This design was run with modified .lib files in place of the original ASAP7 PDK's. Gate delays, capacitances and power were changed (see the excerpt below), so these are not the results of the original ASAP7. The PDK's .lef, .gds and wire RC files are unchanged.

**src/rtl/qddc_decim_v2.sv**
```systemverilog
// qddc_decim_v2: CIC decimation back-end of the quadrature DDC.
// Trim/gain/saturate, shared-FIR I/Q mux/demux and an output FIFO.
module qddc_decim_v2 #(
   parameter int ISZ        = 16,
   parameter int OSZ        = 16,
   parameter int N          = 5,
   parameter int MAXLOG2    = 5,
   parameter int DLW        = 3,
   parameter int FIFO_DEPTH = 4
) (
   input  logic                  clk,
   input  logic                  reset,
   input  logic                  in_valid,
   input  logic signed [ISZ-1:0] in_i,
   input  logic signed [ISZ-1:0] in_q,
   input  logic [DLW-1:0]        dec_log2,
   input  logic [1:0]            gain,
   output logic                  fir_out_valid,
   output logic signed [OSZ-1:0] fir_out_data,
   input  logic                  fir_in_valid,
   input  logic signed [OSZ-1:0] fir_in_data,
   output logic                  out_valid,
   input  logic                  out_ready,
   output logic signed [OSZ-1:0] out_i,
   output logic signed [OSZ-1:0] out_q,
   output logic                  sat_flag,
   output logic                  ovf_flag,
   input  logic                  clear_flags
);
   localparam int W   = ISZ + N * MAXLOG2;
   localparam int XW  = W + 5;
   localparam int AW  = $clog2(FIFO_DEPTH);
   localparam int WUW = $clog2(N + 1);
   localparam logic signed [XW-1:0] OMAX = {{(XW-OSZ+1){1'b0}}, {(OSZ-1){1'b1}}};
   localparam logic signed [XW-1:0] OMIN = {{(XW-OSZ+1){1'b1}}, {(OSZ-1){1'b0}}};

   logic [DLW-1:0]      d_eff, d_reg;
   logic                resync;
   logic signed [W-1:0] acc_i [N];
   logic signed [W-1:0] acc_q [N];
   logic signed [W-1:0] dly_i [N];
   logic signed [W-1:0] dly_q [N];
   logic signed [W-1:0] cmb_i [N];
   logic signed [W-1:0] cmb_q [N];
   logic [N-1:0]        cmb_v;
   logic signed [W-1:0] cap_i, cap_q;
   logic                cap_v;
   logic [MAXLOG2-1:0]  cnt;
   logic                cnt_last;
   logic [WUW-1:0]      wu;
   logic                warm;
   int                  sh;
   logic [OSZ:0]        tr_i, tr_q;
   logic                sat_evt;
   logic                tr_v, mux_q;
   logic signed [OSZ-1:0] tr_di, tr_dq;
   logic                par;
   logic signed [OSZ-1:0] i_hold;
   logic signed [OSZ-1:0] mem_i [FIFO_DEPTH];
   logic signed [OSZ-1:0] mem_q [FIFO_DEPTH];
   logic [AW:0]         wp, rp;
   logic                full, empty, pop, push, wr;

   // round, shift and clip one CIC result; MSB of the result flags clipping
   function automatic logic [OSZ:0] trim(logic signed [W-1:0] v, int s);
      logic signed [XW-1:0] x;
      logic signed [XW-1:0] one;
      x   = XW'(v);
      one = XW'(1);
      if (s > 0) x = (x + (one <<< (s - 1))) >>> s;
      else       x = x <<< (-s);
      if (x > OMAX) return {1'b1, OMAX[OSZ-1:0]};
      if (x < OMIN) return {1'b1, OMIN[OSZ-1:0]};
      return {1'b0, x[OSZ-1:0]};
   endfunction

   // clamp the requested ratio into the supported range
   always_comb begin
      d_eff = dec_log2;
      if (dec_log2 == '0) d_eff = DLW'(1);
      else if (int'(dec_log2) > MAXLOG2) d_eff = DLW'(MAXLOG2);
   end

   assign resync   = (d_eff != d_reg);
   assign cnt_last = (int'(cnt) == (1 << d_reg) - 1);
   assign warm     = (int'(wu) == N);
   assign sh       = ISZ + N * int'(d_reg) - OSZ - int'(gain);
   assign tr_i     = trim(cmb_i[N-1], sh);
   assign tr_q     = trim(cmb_q[N-1], sh);
   assign sat_evt  = cmb_v[N-1] && warm && !resync && (tr_i[OSZ] || tr_q[OSZ]);

   // track the effective ratio so a change can be detected one edge later
   always_ff @(posedge clk) begin
      d_reg <= d_eff;
   end

   // integrators, decimation counter, capture and comb chain
   always_ff @(posedge clk) begin
      if (reset || resync) begin
         for (int k = 0; k < N; k++) begin
            acc_i[k] <= '0;
            acc_q[k] <= '0;
            dly_i[k] <= '0;
            dly_q[k] <= '0;
            cmb_i[k] <= '0;
            cmb_q[k] <= '0;
         end
         cnt   <= '0;
         cap_v <= 1'b0;
         cap_i <= '0;
         cap_q <= '0;
         cmb_v <= '0;
      end else begin
         if (in_valid) begin
            acc_i[0] <= acc_i[0] + W'(in_i);
            acc_q[0] <= acc_q[0] + W'(in_q);
            for (int k = 1; k < N; k++) begin
               acc_i[k] <= acc_i[k] + acc_i[k-1];
               acc_q[k] <= acc_q[k] + acc_q[k-1];
            end
            cnt <= cnt_last ? '0 : cnt + 1'b1;
         end
         cap_v <= in_valid && cnt_last;
         if (in_valid && cnt_last) begin
            cap_i <= acc_i[N-1];
            cap_q <= acc_q[N-1];
         end
         cmb_v <= {cmb_v[N-2:0], cap_v};
         if (cap_v) begin
            cmb_i[0] <= cap_i - dly_i[0];
            cmb_q[0] <= cap_q - dly_q[0];
            dly_i[0] <= cap_i;
            dly_q[0] <= cap_q;
         end
         for (int k = 1; k < N; k++) begin
            if (cmb_v[k-1]) begin
               cmb_i[k] <= cmb_i[k-1] - dly_i[k];
               cmb_q[k] <= cmb_q[k-1] - dly_q[k];
               dly_i[k] <= cmb_i[k-1];
               dly_q[k] <= cmb_q[k-1];
            end
         end
      end
   end

   // warm-up discard, registered trim and I-then-Q mux toward the FIR
   always_ff @(posedge clk) begin
      if (reset || resync) begin
         wu            <= '0;
         tr_v          <= 1'b0;
         mux_q         <= 1'b0;
         fir_out_valid <= 1'b0;
         if (reset) begin
            tr_di        <= '0;
            tr_dq        <= '0;
            fir_out_data <= '0;
         end
      end else begin
         if (cmb_v[N-1] && !warm) wu <= wu + 1'b1;
         tr_v <= cmb_v[N-1] && warm;
         if (cmb_v[N-1] && warm) begin
            tr_di <= tr_i[OSZ-1:0];
            tr_dq <= tr_q[OSZ-1:0];
         end
         fir_out_valid <= tr_v || mux_q;
         mux_q         <= tr_v;
         if (tr_v) fir_out_data <= tr_di;
         else if (mux_q) fir_out_data <= tr_dq;
      end
   end

   // FIR return parity: even word is I, odd word completes the pair
   always_ff @(posedge clk) begin
      if (reset) begin
         par    <= 1'b0;
         i_hold <= '0;
      end else if (resync) begin
         par <= 1'b0;
      end else if (fir_in_valid) begin
         par <= !par;
         if (!par) i_hold <= fir_in_data;
      end
   end

   assign empty     = (wp == rp);
   assign full      = (wp[AW] != rp[AW]) && (wp[AW-1:0] == rp[AW-1:0]);
   assign out_valid = !empty;
   assign out_i     = mem_i[rp[AW-1:0]];
   assign out_q     = mem_q[rp[AW-1:0]];
   assign pop       = out_valid && out_ready;
   assign push      = fir_in_valid && par;
   assign wr        = push && (!full || pop);

   // output FIFO; a pop frees room for a same-cycle write
   always_ff @(posedge clk) begin
      if (reset) begin
         wp <= '0;
         rp <= '0;
         for (int k = 0; k < FIFO_DEPTH; k++) begin
            mem_i[k] <= '0;
            mem_q[k] <= '0;
         end
      end else begin
         if (wr) begin
            mem_i[wp[AW-1:0]] <= i_hold;
            mem_q[wp[AW-1:0]] <= fir_in_data;
            wp <= wp + 1'b1;
         end
         if (pop) rp <= rp + 1'b1;
      end
   end

   // sticky flags; a set event beats a same-cycle clear
   always_ff @(posedge clk) begin
      if (reset) begin
         sat_flag <= 1'b0;
         ovf_flag <= 1'b0;
      end else begin
         sat_flag <= (sat_flag && !clear_flags) || sat_evt;
         ovf_flag <= (ovf_flag && !clear_flags) || (push && full && !pop);
      end
   end

endmodule

```
**config.mk**
```make
export PLATFORM = asap7
export DESIGN_NAME = qddc_decim_v2
export DESIGN_NICKNAME = d
export VERILOG_FILES = /design/src/rtl/qddc_decim_v2.sv
export SDC_FILE = /design/constraint.sdc
export NUM_CORES = 2
export LEC_CHECK = 0
export BUFFER_PORTS_ARGS = -buffer_cell BUFx2_ASAP7_75t_R
export CAP_MARGIN = 20
export CELL_PAD_IN_SITES_DETAIL_PLACEMENT = 0
export CELL_PAD_IN_SITES_GLOBAL_PLACEMENT = 2
export CORE_MARGIN = 1
export CORE_UTILIZATION = 30
export CORNER = WC
export CTS_BUF_LIST = BUFx8_ASAP7_75t_R
export DETAILED_ROUTE_END_ITERATION = 12
export PLACE_DENSITY_LB_ADDON = 0.1
export REMOVE_ABC_BUFFERS = 1
export SLEW_MARGIN = 5
export SYNTH_ARGS = -nofsm -noshare
export SYNTH_HDL_FRONTEND = slang
export SYNTH_SLANG_ARGS = --single-unit
export WC_NLDM_LIB_FILES = /design/modified/asap7sc7p5t_AO_RVT_SS_nldm_211120.lib /design/modified/asap7sc7p5t_INVBUF_RVT_SS_nldm_220122.lib /design/modified/asap7sc7p5t_OA_RVT_SS_nldm_211120.lib /design/modified/asap7sc7p5t_SIMPLE_RVT_SS_nldm_211120.lib /design/modified/asap7sc7p5t_SEQ_RVT_SS_nldm_220123.lib
```
**constraint.sdc**
```tcl
# times in ps, capacitances in fF
create_clock -name clk -period 3080 [get_ports clk]
set_input_delay 0 -clock clk [delete_from_list [all_inputs] [get_ports clk]]
set_output_delay 0 -clock clk [all_outputs]
set_load 5 [all_outputs]
```
**asap7_excerpts/config.mk**
```make
# Excerpt of asap7/config.mk
# A value set with ?= is a default, which the design's own settings replace.
export DONT_USE_CELLS          = *x1p*_ASAP7* *xp*_ASAP7*
export DONT_USE_CELLS          += SDF* ICG*
export MIN_ROUTING_LAYER       ?= M2
export MIN_CLK_ROUTING_LAYER   ?= M4
export MAX_ROUTING_LAYER       ?= M7
```
**asap7_excerpts/tech.lef**
```lef
# Excerpt of asap7/lef/asap7_tech_1x_201209.lef
LAYER M2
  TYPE ROUTING ;
  DIRECTION HORIZONTAL ;
  WIDTH 0.018 ;
  PITCH 0.045 0.036 ;
END M2
LAYER M3
  TYPE ROUTING ;
  DIRECTION VERTICAL ;
  PITCH 0.036 ;
  WIDTH 0.018 ;
END M3
LAYER M4
  TYPE ROUTING ;
  DIRECTION HORIZONTAL ;
  PITCH 0.048 ;
  WIDTH 0.024 ;
END M4
LAYER M5
  TYPE ROUTING ;
  DIRECTION VERTICAL ;
  PITCH 0.048 ;
  WIDTH 0.024 ;
END M5
LAYER M6
  TYPE ROUTING ;
  DIRECTION HORIZONTAL ;
  PITCH 0.064 ;
  WIDTH 0.032 ;
END M6
LAYER M7
  TYPE ROUTING ;
  DIRECTION VERTICAL ;
  PITCH 0.064 ;
  WIDTH 0.032 ;
  TYPE ROUTING ;
  DIRECTION VERTICAL ;
END M7
# Excerpt of asap7/lef/asap7sc7p5t_28_R_1x_220121a.lef
SITE asap7sc7p5t
  CLASS CORE ;
  SIZE 0.054 BY 0.270 ;
END asap7sc7p5t
```
**asap7_excerpts/setRC.tcl**
```tcl
# Excerpt of asap7/setRC.tcl
# Resistance in kohm and capacitance in fF, per um of wire. Final timing uses extracted values instead.
set_layer_rc -layer M2 -resistance 4.62311E-02 -capacitance 1.84542E-01
set_layer_rc -layer M3 -resistance 3.63251E-02 -capacitance 1.53955E-01
set_layer_rc -layer M4 -resistance 2.03083E-02 -capacitance 1.89434E-01
set_layer_rc -layer M5 -resistance 1.93005E-02 -capacitance 1.71593E-01
set_layer_rc -layer M6 -resistance 1.18619E-02 -capacitance 1.76146E-01
set_layer_rc -layer M7 -resistance 1.25311E-02 -capacitance 1.47030E-01
set_wire_rc -signal -resistance 3.23151E-02 -capacitance 1.73323E-01
set_wire_rc -clock -resistance 5.13971E-02 -capacitance 1.44549E-01
```
**asap7_excerpts/modified/cells.lib**
```liberty
/* modified .lib (not the original values) */
/* Excerpt of the modified library that the flow read. It holds, for a selection of cell families,
   the type with the most total area after synthesis. It also covers part of the worst setup path
   after synthesis. Some of that path's arcs have their delay table, with only the index points near
   the path's slews and loads. Where several tables fit an arc's edges, the slowest sets its delay;
   tables that set no delay on this path are left out. Further tables are examples, with their first
   few index points only. Units and nominal conditions, the same in each file, are given once.
   Everything else is left out. */
/* /design/modified/asap7sc7p5t_AO_RVT_SS_nldm_211120.lib (modified) */
library (asap7sc7p5t_AO_RVT_SS_nldm_211120) {
  delay_model : table_lookup;
  capacitive_load_unit (1,ff);
  leakage_power_unit : "1pW";
  time_unit : "1ps";
  voltage_unit : "1V";
  nom_voltage : 0.63;
  lu_table_template (delay_template_7x7_x1) {
    variable_1 : input_net_transition;
    variable_2 : total_output_net_capacitance;
  }
  cell (AO211x2_ASAP7_75t_R) {
    area : 0.23328;
    pin (Y) {
      direction : output;
      function : "(A1 * A2) + (B) + (C)";
      timing () {
        related_pin : "C";
        timing_sense : positive_unate;
        timing_type : combinational;
        when : "(A1 * !A2 * !B)";
        cell_fall (delay_template_7x7_x1) {
          index_1 ("20, 40");
          index_2 ("1.44, 2.88");
          values ( \
            "49.2771, 56.1176", \
            "56.3415, 63.128" \
          );
        }
      }
    }
    pin (A1) {
      direction : input;
      capacitance : 0.936334;
    }
    pin (A2) {
      direction : input;
      capacitance : 0.881316;
    }
    pin (B) {
      direction : input;
      capacitance : 0.852482;
    }
    pin (C) {
      direction : input;
      capacitance : 0.896579;
    }
  }
  cell (AO21x1_ASAP7_75t_R) {
    area : 0.08748;
    leakage_power () {
      value : 1356.23;
    }
    pin (Y) {
      direction : output;
      function : "(A1 * A2) + (B)";
    }
    pin (A1) {
      direction : input;
      capacitance : 0.571102;
    }
    pin (A2) {
      direction : input;
      capacitance : 0.58636;
    }
    pin (B) {
      direction : input;
      capacitance : 0.587347;
    }
  }
}
/* /design/modified/asap7sc7p5t_INVBUF_RVT_SS_nldm_220122.lib (modified) */
library (asap7sc7p5t_INVBUF_RVT_SS_nldm_211120) {
  lu_table_template (delay_template_7x7_x1) {
    variable_1 : input_net_transition;
    variable_2 : total_output_net_capacitance;
  }
  cell (BUFx2_ASAP7_75t_R) {
    area : 0.0729;
    leakage_power () {
      value : 1735.03;
    }
    pin (Y) {
      direction : output;
      function : "A";
    }
    pin (A) {
      direction : input;
      capacitance : 0.62806;
    }
  }
  cell (BUFx6f_ASAP7_75t_R) {
    area : 0.1458;
    pin (Y) {
      direction : output;
      function : "A";
      timing () {
        related_pin : "A";
        timing_sense : positive_unate;
        timing_type : combinational;
        cell_fall (delay_template_7x7_x1) {
          index_1 ("10, 20, 40, 80, 160, 320");
          index_2 ("5.76, 11.52, 23.04");
          values ( \
            "25.4924, 30.4619, 39.3661", \
            "28.6513, 33.6759, 42.5716", \
            "34.7956, 39.7939, 48.6578", \
            "44.041, 49.3375, 58.4059", \
            "56.2784, 61.9431, 71.3759", \
            "71.9053, 78.205, 88.1566" \
          );
        }
      }
    }
    pin (A) {
      direction : input;
      capacitance : 1.38786;
    }
  }
  cell (INVx1_ASAP7_75t_R) {
    area : 0.04374;
    leakage_power () {
      value : 601.084;
    }
    pin (Y) {
      direction : output;
      function : "!A";
      timing () {
        related_pin : "A";
        timing_sense : negative_unate;
        timing_type : combinational;
        cell_fall (delay_template_7x7_x1) {
          index_1 ("20, 40");
          index_2 ("1.44, 2.88, 5.76");
          values ( \
            "19.8527, 27.8975, 43.9522", \
            "27.0635, 36.7128, 52.7534" \
          );
        }
      }
    }
    pin (A) {
      direction : input;
      capacitance : 0.601917;
    }
  }
}
/* /design/modified/asap7sc7p5t_OA_RVT_SS_nldm_211120.lib (modified) */
library (asap7sc7p5t_OA_RVT_SS_nldm_211120) {
  lu_table_template (delay_template_7x7_x1) {
    variable_1 : input_net_transition;
    variable_2 : total_output_net_capacitance;
  }
  power_lut_template (power_template_7x7_x1) {
    variable_1 : input_transition_time;
    variable_2 : total_output_net_capacitance;
  }
  cell (OA211x2_ASAP7_75t_R) {
    area : 0.11664;
    leakage_power () {
      value : 3165.06;
    }
    pin (Y) {
      direction : output;
      function : "(A1 * B * C) + (A2 * B * C)";
      internal_power () {
        related_pin : "C";
        when : "(!A1 * A2 * B)";
        rise_power (power_template_7x7_x1) {
          index_1 ("5, 10, 20");
          index_2 ("1.44, 2.88");
          values ( \
            "0.170161, 0.17462", \
            "0.169361, 0.173833", \
            "0.167952, 0.172779" \
          );
        }
      }
    }
    pin (A1) {
      direction : input;
      capacitance : 0.642576;
    }
    pin (A2) {
      direction : input;
      capacitance : 0.683592;
    }
    pin (B) {
      direction : input;
      capacitance : 0.518218;
    }
    pin (C) {
      direction : input;
      capacitance : 0.532722;
    }
  }
  cell (OAI22x1_ASAP7_75t_R) {
    area : 0.1458;
    pin (Y) {
      direction : output;
      function : "(!A1 * !A2) + (!B1 * !B2)";
      timing () {
        related_pin : "B2";
        timing_sense : negative_unate;
        timing_type : combinational;
        when : "(A1 * !A2 * !B1)";
        cell_fall (delay_template_7x7_x1) {
          index_1 ("40, 80");
          index_2 ("0.72, 1.44");
          values ( \
            "26.1404, 31.0886", \
            "33.5749, 39.7711" \
          );
        }
      }
    }
    pin (A1) {
      direction : input;
      capacitance : 1.40065;
    }
    pin (A2) {
      direction : input;
      capacitance : 1.5972;
    }
    pin (B1) {
      direction : input;
      capacitance : 1.27825;
    }
    pin (B2) {
      direction : input;
      capacitance : 1.47463;
    }
  }
}
/* /design/modified/asap7sc7p5t_SIMPLE_RVT_SS_nldm_211120.lib (modified) */
library (asap7sc7p5t_SIMPLE_RVT_SS_nldm_211120) {
  lu_table_template (delay_template_7x7_x1) {
    variable_1 : input_net_transition;
    variable_2 : total_output_net_capacitance;
  }
  power_lut_template (power_template_7x7_x1) {
    variable_1 : input_transition_time;
    variable_2 : total_output_net_capacitance;
  }
  cell (AND2x2_ASAP7_75t_R) {
    area : 0.08748;
    leakage_power () {
      value : 2122.95;
    }
    pin (Y) {
      direction : output;
      function : "(A * B)";
    }
    pin (A) {
      direction : input;
      capacitance : 0.425121;
    }
    pin (B) {
      direction : input;
      capacitance : 0.465869;
    }
  }
  cell (AND3x1_ASAP7_75t_R) {
    area : 0.08748;
    pin (Y) {
      direction : output;
      function : "(A * B * C)";
      timing () {
        related_pin : "B";
        timing_sense : positive_unate;
        timing_type : combinational;
        cell_fall (delay_template_7x7_x1) {
          index_1 ("20, 40, 80, 160");
          index_2 ("0.72, 1.44");
          values ( \
            "32.2997, 37.1615", \
            "39.8342, 44.8278", \
            "49.8626, 55.0856", \
            "62.6493, 68.3656" \
          );
        }
      }
    }
    pin (A) {
      direction : input;
      capacitance : 0.521235;
    }
    pin (B) {
      direction : input;
      capacitance : 0.485576;
    }
    pin (C) {
      direction : input;
      capacitance : 0.484826;
    }
  }
  cell (FAx1_ASAP7_75t_R) {
    area : 0.20412;
    pin (CON) {
      direction : output;
      function : "(!A * !B) + (!A * !CI) + (!B * !CI)";
      timing () {
        related_pin : "CI";
        timing_sense : negative_unate;
        timing_type : combinational;
        when : "(!A * B)";
        cell_rise (delay_template_7x7_x1) {
          index_1 ("20, 40, 80");
          index_2 ("0.72, 1.44, 2.88");
          values ( \
            "43.2174, 56.0744, 81.2603", \
            "51.5147, 64.1797, 89.6214", \
            "66.1488, 81.1921, 106.363" \
          );
        }
      }
    }
    pin (SN) {
      direction : output;
      function : "(A * B * !CI) + (A * !B * CI) + (!A * B * CI) + (!A * !B * !CI)";
    }
    pin (A) {
      direction : input;
      capacitance : 1.91682;
    }
    pin (B) {
      direction : input;
      capacitance : 2.09734;
    }
    pin (CI) {
      direction : input;
      capacitance : 1.59155;
    }
  }
  cell (MAJx2_ASAP7_75t_R) {
    area : 0.13122;
    leakage_power () {
      value : 2959.72;
    }
    pin (Y) {
      direction : output;
      function : "(A * B) + (A * C) + (B * C)";
    }
    pin (A) {
      direction : input;
      capacitance : 0.633703;
    }
    pin (B) {
      direction : input;
      capacitance : 1.1927;
    }
    pin (C) {
      direction : input;
      capacitance : 1.00619;
    }
  }
  cell (NAND2x1_ASAP7_75t_R) {
    area : 0.08748;
    leakage_power () {
      value : 999.502;
    }
    pin (Y) {
      direction : output;
      function : "(!A) + (!B)";
    }
    pin (A) {
      direction : input;
      capacitance : 1.20237;
    }
    pin (B) {
      direction : input;
      capacitance : 1.20178;
    }
  }
  cell (NAND2x2_ASAP7_75t_R) {
    area : 0.1458;
    pin (Y) {
      direction : output;
      function : "(!A) + (!B)";
      timing () {
        related_pin : "A";
        timing_sense : negative_unate;
        timing_type : combinational;
        cell_rise (delay_template_7x7_x1) {
          index_1 ("20, 40");
          index_2 ("1.44, 2.88, 5.76");
          values ( \
            "19.7541, 24.4445, 33.6505", \
            "26.3725, 31.7808, 41.1956" \
          );
        }
      }
    }
    pin (A) {
      direction : input;
      capacitance : 2.32859;
    }
    pin (B) {
      direction : input;
      capacitance : 2.48423;
    }
  }
  cell (NOR2x1_ASAP7_75t_R) {
    area : 0.08748;
    leakage_power () {
      value : 1731.24;
    }
    pin (Y) {
      direction : output;
      function : "(!A * !B)";
      timing () {
        related_pin : "A";
        timing_sense : negative_unate;
        timing_type : combinational;
        cell_rise (delay_template_7x7_x1) {
          index_1 ("5, 10");
          index_2 ("0.72, 1.44");
          values ( \
            "20.4987, 27.3344", \
            "22.8979, 29.7843" \
          );
        }
      }
    }
    pin (A) {
      direction : input;
      capacitance : 1.16585;
    }
    pin (B) {
      direction : input;
      capacitance : 1.18501;
    }
  }
  cell (OR3x1_ASAP7_75t_R) {
    area : 0.08748;
    leakage_power () {
      value : 1598.31;
    }
    pin (Y) {
      direction : output;
      function : "(A) + (B) + (C)";
      timing () {
        related_pin : "B";
        timing_sense : positive_unate;
        timing_type : combinational;
        cell_fall (delay_template_7x7_x1) {
          index_1 ("40, 80");
          index_2 ("1.44, 2.88, 5.76");
          values ( \
            "72.1583, 83.8453, 104.027", \
            "82.1958, 94.3012, 114.65" \
          );
        }
      }
    }
    pin (A) {
      direction : input;
      capacitance : 0.609589;
    }
    pin (B) {
      direction : input;
      capacitance : 0.567102;
    }
    pin (C) {
      direction : input;
      capacitance : 0.567681;
    }
  }
  cell (XNOR2x2_ASAP7_75t_R) {
    area : 0.16038;
    leakage_power () {
      value : 2689.57;
    }
    pin (Y) {
      direction : output;
      function : "(A * B) + (!A * !B)";
      timing () {
        related_pin : "A";
        timing_sense : positive_unate;
        timing_type : combinational;
        when : "B";
        cell_rise (delay_template_7x7_x1) {
          index_1 ("5, 10, 20");
          index_2 ("1.44, 2.88");
          values ( \
            "42.5382, 50.3886", \
            "44.3036, 52.1568", \
            "47.7829, 55.6218" \
          );
        }
      }
      internal_power () {
        related_pin : "B";
        when : "!A";
        rise_power (power_template_7x7_x1) {
          index_1 ("5, 10, 20");
          index_2 ("1.44, 2.88");
          values ( \
            "0.504791, 0.511993", \
            "0.500172, 0.507222", \
            "0.495615, 0.502707" \
          );
        }
      }
    }
    pin (A) {
      direction : input;
      capacitance : 0.857081;
    }
    pin (B) {
      direction : input;
      capacitance : 0.815851;
    }
  }
}
/* /design/modified/asap7sc7p5t_SEQ_RVT_SS_nldm_220123.lib (modified) */
library (asap7sc7p5t_SEQ_RVT_SS_nldm_220123) {
  lu_table_template (delay_template_7x7) {
    variable_1 : input_net_transition;
    variable_2 : total_output_net_capacitance;
  }
  power_lut_template (passive_power_template_7x1) {
    variable_1 : input_transition_time;
  }
  cell (DFFHQNx1_ASAP7_75t_R) {
    area : 0.2916;
    leakage_power () {
      value : 5163.11;
    }
    pin (QN) {
      direction : output;
      function : "IQN";
      timing () {
        related_pin : "CLK";
        timing_sense : non_unate;
        timing_type : rising_edge;
        cell_fall (delay_template_7x7) {
          index_1 ("5, 10");
          index_2 ("2.88, 5.76, 11.52");
          values ( \
            "130.978, 158.585, 203.824", \
            "133.619, 161.234, 206.465" \
          );
        }
      }
    }
    pin (CLK) {
      direction : input;
      capacitance : 0.531499;
      internal_power () {
        when : "(!D * !QN)";
        fall_power (passive_power_template_7x1) {
          index_1 ("5, 10, 20");
          values ( \
            "0.573154, 0.570483, 0.56528" \
          );
        }
      }
    }
    pin (D) {
      direction : input;
      capacitance : 0.624424;
    }
    ff (IQN,IQNN) {
      clocked_on : "CLK";
      next_state : "!D";
    }
  }
}
```
The following results are with the modified .lib, not the original.
## The excerpt's cells in the synthesized netlist

Cells by type:

| cell | count | area of all instances (µm²) |
|---|---|---|
| DFFHQNx1 | 1535 | 447.606 |
| XNOR2x2 | 975 | 156.370 |
| OA211x2 | 1102 | 128.537 |
| NAND2x1 | 1385 | 121.160 |
| AO21x1 | 895 | 78.295 |
| BUFx2 | 1023 | 74.577 |
| AND2x2 | 749 | 65.523 |
| MAJx2 | 478 | 62.723 |
| INVx1 | 1129 | 49.382 |
| AND3x1 | 519 | 45.402 |
| OR3x1 | 462 | 40.416 |
| OAI22x1 | 220 | 32.076 |
| NOR2x1 | 271 | 23.707 |
| FAx1 | 54 | 11.022 |
| AO211x2 | 27 | 6.299 |
| BUFx6f | 7 | 1.021 |
| NAND2x2 | 1 | 0.146 |
| other types (32) | 3261 | 408.240 |
| total | 14093 | 1752.501 |

## Worst setup path after synthesis, arc by arc

No wires, ideal clock.

| launch | value |
|---|---|
| path type | register to register |
| launch clock arrival | 0.0 ps |

Arcs:

| cell | pins | edges | slew at the input (ps) | load (fF) | cell delay (ps) | output arrival (ps) |
|---|---|---|---|---|---|---|
| DFFHQNx1 | CLK -> QN | rise -> fall | 0.0 | 4.69 | 145.7 | 145.7 |
| BUFx6f | A -> Y | fall -> fall | 104.0 | 9.99 | 51.7 | 197.4 |
| BUFx6f | A -> Y | fall -> fall | 24.5 | 9.25 | 33.1 | 230.4 |
| NAND2x2 | A -> Y | fall -> rise | 20.3 | 2.34 | 22.8 | 253.3 |
| INVx1 | A -> Y | rise -> fall | 27.7 | 2.32 | 27.9 | 281.2 |
| FAx1 | CI -> CON | fall -> rise | 33.1 | 0.73 | 48.8 | 330.0 |
| BUFx3 | A -> Y | rise -> rise | 101.3 | 5.70 | 51.5 | 381.5 |
| INVx1 | A -> Y | rise -> fall | 31.5 | 4.22 | 40.4 | 422.0 |
| BUFx2 | A -> Y | fall -> fall | 53.8 | 8.71 | 56.9 | 478.9 |
| OR5x1 | C -> Y | fall -> fall | 44.8 | 3.16 | 122.6 | 601.5 |
| AO21x1 | A1 -> Y | fall -> fall | 67.2 | 3.84 | 82.2 | 683.7 |
| OR3x1 | B -> Y | fall -> fall | 59.1 | 2.07 | 82.1 | 765.9 |
| [9 not listed] | n/a | n/a | n/a | n/a | n/a | n/a |
| AOI211x1 | A2 -> Y | rise -> fall | 148.6 | 2.09 | 97.7 | 1482.2 |
| OR4x1 | B -> Y | fall -> fall | 107.8 | 2.42 | 111.3 | 1593.5 |
| AND3x1 | B -> Y | fall -> fall | 54.0 | 1.13 | 46.3 | 1639.8 |
| OR4x1 | B -> Y | fall -> fall | 21.1 | 0.52 | 71.2 | 1711.0 |
| OA211x2 | C -> Y | fall -> fall | 27.2 | 1.91 | 81.2 | 1792.2 |
| OR5x1 | E -> Y | fall -> fall | 33.7 | 0.89 | 100.8 | 1893.0 |
| AO211x2 | C -> Y | fall -> fall | 36.5 | 0.48 | 50.6 | 1943.6 |
| OR5x1 | D -> Y | fall -> fall | 15.9 | 1.45 | 102.7 | 2046.2 |
| OAI21x1 | A1 -> Y | fall -> rise | 44.6 | 5.12 | 69.3 | 2115.5 |
| BUFx6f | A -> Y | rise -> rise | 107.6 | 5.43 | 44.5 | 2160.1 |
| AND4x1 | A -> Y | rise -> rise | 20.1 | 1.47 | 59.7 | 2219.8 |
| OAI22x1 | B2 -> Y | rise -> fall | 40.4 | 0.62 | 25.5 | 2245.3 |

| end of the path | value |
|---|---|
| data arrival time | 2245.3 ps |
| data required time | 3062.3 ps |
| slack | 817.0 ps |

The following results are with the modified .lib, not the original.
==> results_dict.tcl <==
set metrics [dict create \
    detailedRoute.firstPassIterationCount 5 \
    hold_start "in_valid" \
    synth_cells 14093 \
    detail_route.vias_per_cell 8.248 \
    finish.cell_count_without_fillers 15220 \
    fillers 26676 \
    clock_latency_on_the_worst_skew_pair_ps 179 \
    slew-limit-headroom 0.1636 \
    total_power_mw 1.215 \
    final.setup_skew_ps 17.15 \
    syn-mean-instance-area_um2 0.1244 \
    cts_tree "done" \
    drt_initial_violations 2802 \
    cts_num_sinks 1535 \
    worst_r2r_startpoint "d_reg[0]$_DFF_P_" \
    power.density_nw_per_um2 666.5 \
    design.die.area_um2 6151 \
    synth.ff_latch_count 1535 \
    final-hold-violation-count 0 \
    floorplan.rows 282 \
    layout.cells.most_common_list "1,524 x DFFHQNx1_ASAP7_75t_R, 1,385 x NAND2x1_ASAP7_75t_R, 1,177 x INVx1_ASAP7_75t_R, 1,102 x OA211x2_ASAP7_75t_R, 975 x XNOR2x2_ASAP7_75t_R" \
    port_buffer_count 110 \
    largest_net_degree_at_the_start_of_global_routing 107 \
    worst_path_max_delay_cell "DFFHQNx3_ASAP7_75t_R" \
    grt_pass1_vias 112973 \
    finalWorstPathRequiredPeriod_ps 2429 \
    drt.antenna.violating_nets 0 \
    cts_inserted_buffers 206 \
    timing.critical_path.from_type "flip-flop" \
    hold_depth 7 \
    run_status "completed" \
    ir_worst_vdd_uv 322.7 \
    dr_total_vias 125532 \
    layout-drive-gt1-share 0.4354 \
    finalSetupViolCount 0 \
    die_y_um 78.43 \
    critical_path_arrival_ps 2587 \
    dp_cells 14449 \
    clk_transition_reported_paths_ps 21 \
    layout.cells.most_common "DFFHQNx1_ASAP7_75t_R" \
    drcViolationCount 0 \
    route.detailed.wl_per_inst_um 3.016 \
    num-nets-final 14185 \
    post_route_setup_tns_ps 0 \
    track_usage 0.08608 \
    async_flop_share 0 \
    clockRootBuffer "BUFx8_ASAP7_75t_R" \
    hp-class "input pin to flip-flop" \
    worst_r2r_path_depth 28 \
    timing_worst_setup_path_type "flip-flop to flip-flop" \
    count_of_boundary_i_o_pins 111 \
    achievable_frequency_mhz 411.6 \
    grt_pass1_wl_um 67160 \
    synth_top_flop_cell "DFFHQNx1_ASAP7_75t_R" \
    max_cap_violations 0 \
    place_hpwl_um 33950 \
    core_area_um2 5814 \
    reg2reg_to "tr_di[4]$_SDFFCE_PP0P_" \
    routabilityCongestion 0.6109 \
    crit_path_frequent_cell "OR5x1_ASAP7_75t_R" \
    synthesis.area_um2 1753 \
    post-cts-setup-buffer-count 0 \
    cts_max_level 4 \
    cp_max_fo 34 \
    register_to_register_setup_slack_ps 651 \
    ctsLongestPathBuffers 4 \
    power.static_leakage_nw 30370 \
    timing.critical_path.required_ps 3238 \
    min_period_over_period 0.7888 \
    sequential_cell_area_fraction_in_the_yosys_report 0.2554 \
    tightestPinTransition_ps 267.6 \
    timing.hold.worst_endpoint "acc_i[0][160]$_SDFFCE_PN0P_" \
    globalRouteOverflowTotal 0 \
    area.growth.synth_to_final_pct 4.014 \
    critical_path.endpoint_type "flip-flop" \
    yosys_warnings 1 \
    rsz0062_at_grt "false" \
    chipWidth_um 78.43 \
    hold_buffers 403 \
    initial_utilization 0.3014 \
    drt-total-wl_um 45910 \
    antenna_cells_inserted 0 \
    max_stage_delay_ps 188 \
    number_of_different_library_cells_in_the_post_synthesis_netlist 49 \
    fin_worst_hold_slack_ps 29.24 \
    final_report_max_slew_violation_count 0 \
]
[routing by layer]
| layer | up-vias | share of wire | GRT usage | routed length (um) |
|---|---|---|---|---|
| M1 | 49203 | - | - | - |
| M2 | 71514 | 0.43 | 0.2049 | 19640 |
| M3 | 4159 | 0.49 | 0.1797 | 22550 |
| M4 | 632 | 0.053 | 0.01536 | 2434 |
| M5 | 12 | 0.027 | 0.01545 | 1221 |
| M6 | 12 | 0.00013 | 0.0001100 | 6 |
| M7 | - | 0.0012 | 0.0009169 | 57 |
[synth_stat cells (all sizes together) (142+ instances only)]
library cell	number	share of area
AND3	519	0.026
XNOR2	976	0.089
DFFHQN	1535	0.26
OR3	462	0.023
AND2	752	0.038
OA211	1102	0.073
XOR2	390	0.036
OAI21	288	0.019
AO221	142	0.012
INV	1129	0.028
OAI22	220	0.018
OR2	398	0.020
NOR2	271	0.014
BUF	1039	0.044
OA21	691	0.040
AO22	174	0.013
AO21	896	0.045
NAND2	1386	0.069
AOI21	308	0.020
MAJ	478	0.036
[worst max-delay path, delay by kind of cell, from the launching register on]
family / cells / cell delay (ps)
flops: 1 / 188
fa+ha+maj: 2 / 167
compound gates: 10 / 703
simple gates: 11 / 976
buf+inv: 5 / 351
[cells by family after synthesis]
logic type / synth area share
DFF: 0.2554
adders and majority gates: 0.04208
and+or+nand+nor: 0.2145
xor gates and xnor gates: 0.1250
AOI/OAI and AO/OA: 0.2912
buffers and inverters: 0.07180
[final cells by class]
cell class                 count  area [um2]  share of cell area
clock buffer                 268       46.89             0.02572
clock inverter                98       7.042            0.003863
inverter                    1129       49.67             0.02725
multi-input combinational  10390        1179              0.6469
sequential                  1535       447.9              0.2457
tap                          990       28.87             0.01584
timing repair buffer         810       63.29             0.03472
[report_power, final]
group          internal (mW)  switching [mW]
sequential             0.595         0.00319
clock                  0.183           0.211
combinational         0.0784           0.114
[worst max-delay path by stage]
stage / slack, ps / depth (start not counted) / end / startpoint
after CTS: 663 / 28 / sat_flag$_SDFF_PP0_ / d_reg[0]$_DFF_P_
after floorplan: -4846 / 22 / tr_di[4]$_SDFFCE_PP0P_ / d_reg[1]$_DFF_P_
final: 651 / 28 / tr_di[4]$_SDFFCE_PP0P_ / d_reg[0]$_DFF_P_
after global placement: 652 / 29 / tr_di[9]$_SDFFCE_PP0P_ / d_reg[0]$_DFF_P_
after global routing: 583 / 29 / tr_di[4]$_SDFFCE_PP0P_ / d_reg[0]$_DFF_P_
after detailed placement: 664 / 27 / tr_di[4]$_SDFFCE_PP0P_ / d_reg[0]$_DFF_P_
[metrics by stage]
step                instance area, um2  utilization  setup WS, ps
finish                            1823       0.3135         650.5
global route                      1823       0.3135         582.8
CTS                               1822       0.3134         663.5
detailed placement                1739       0.2991         664.0
global placement                  1739       0.2991         652.3
floorplan                         1676            -         -4846
No activity file was read; power rests on OpenSTA's default activity.
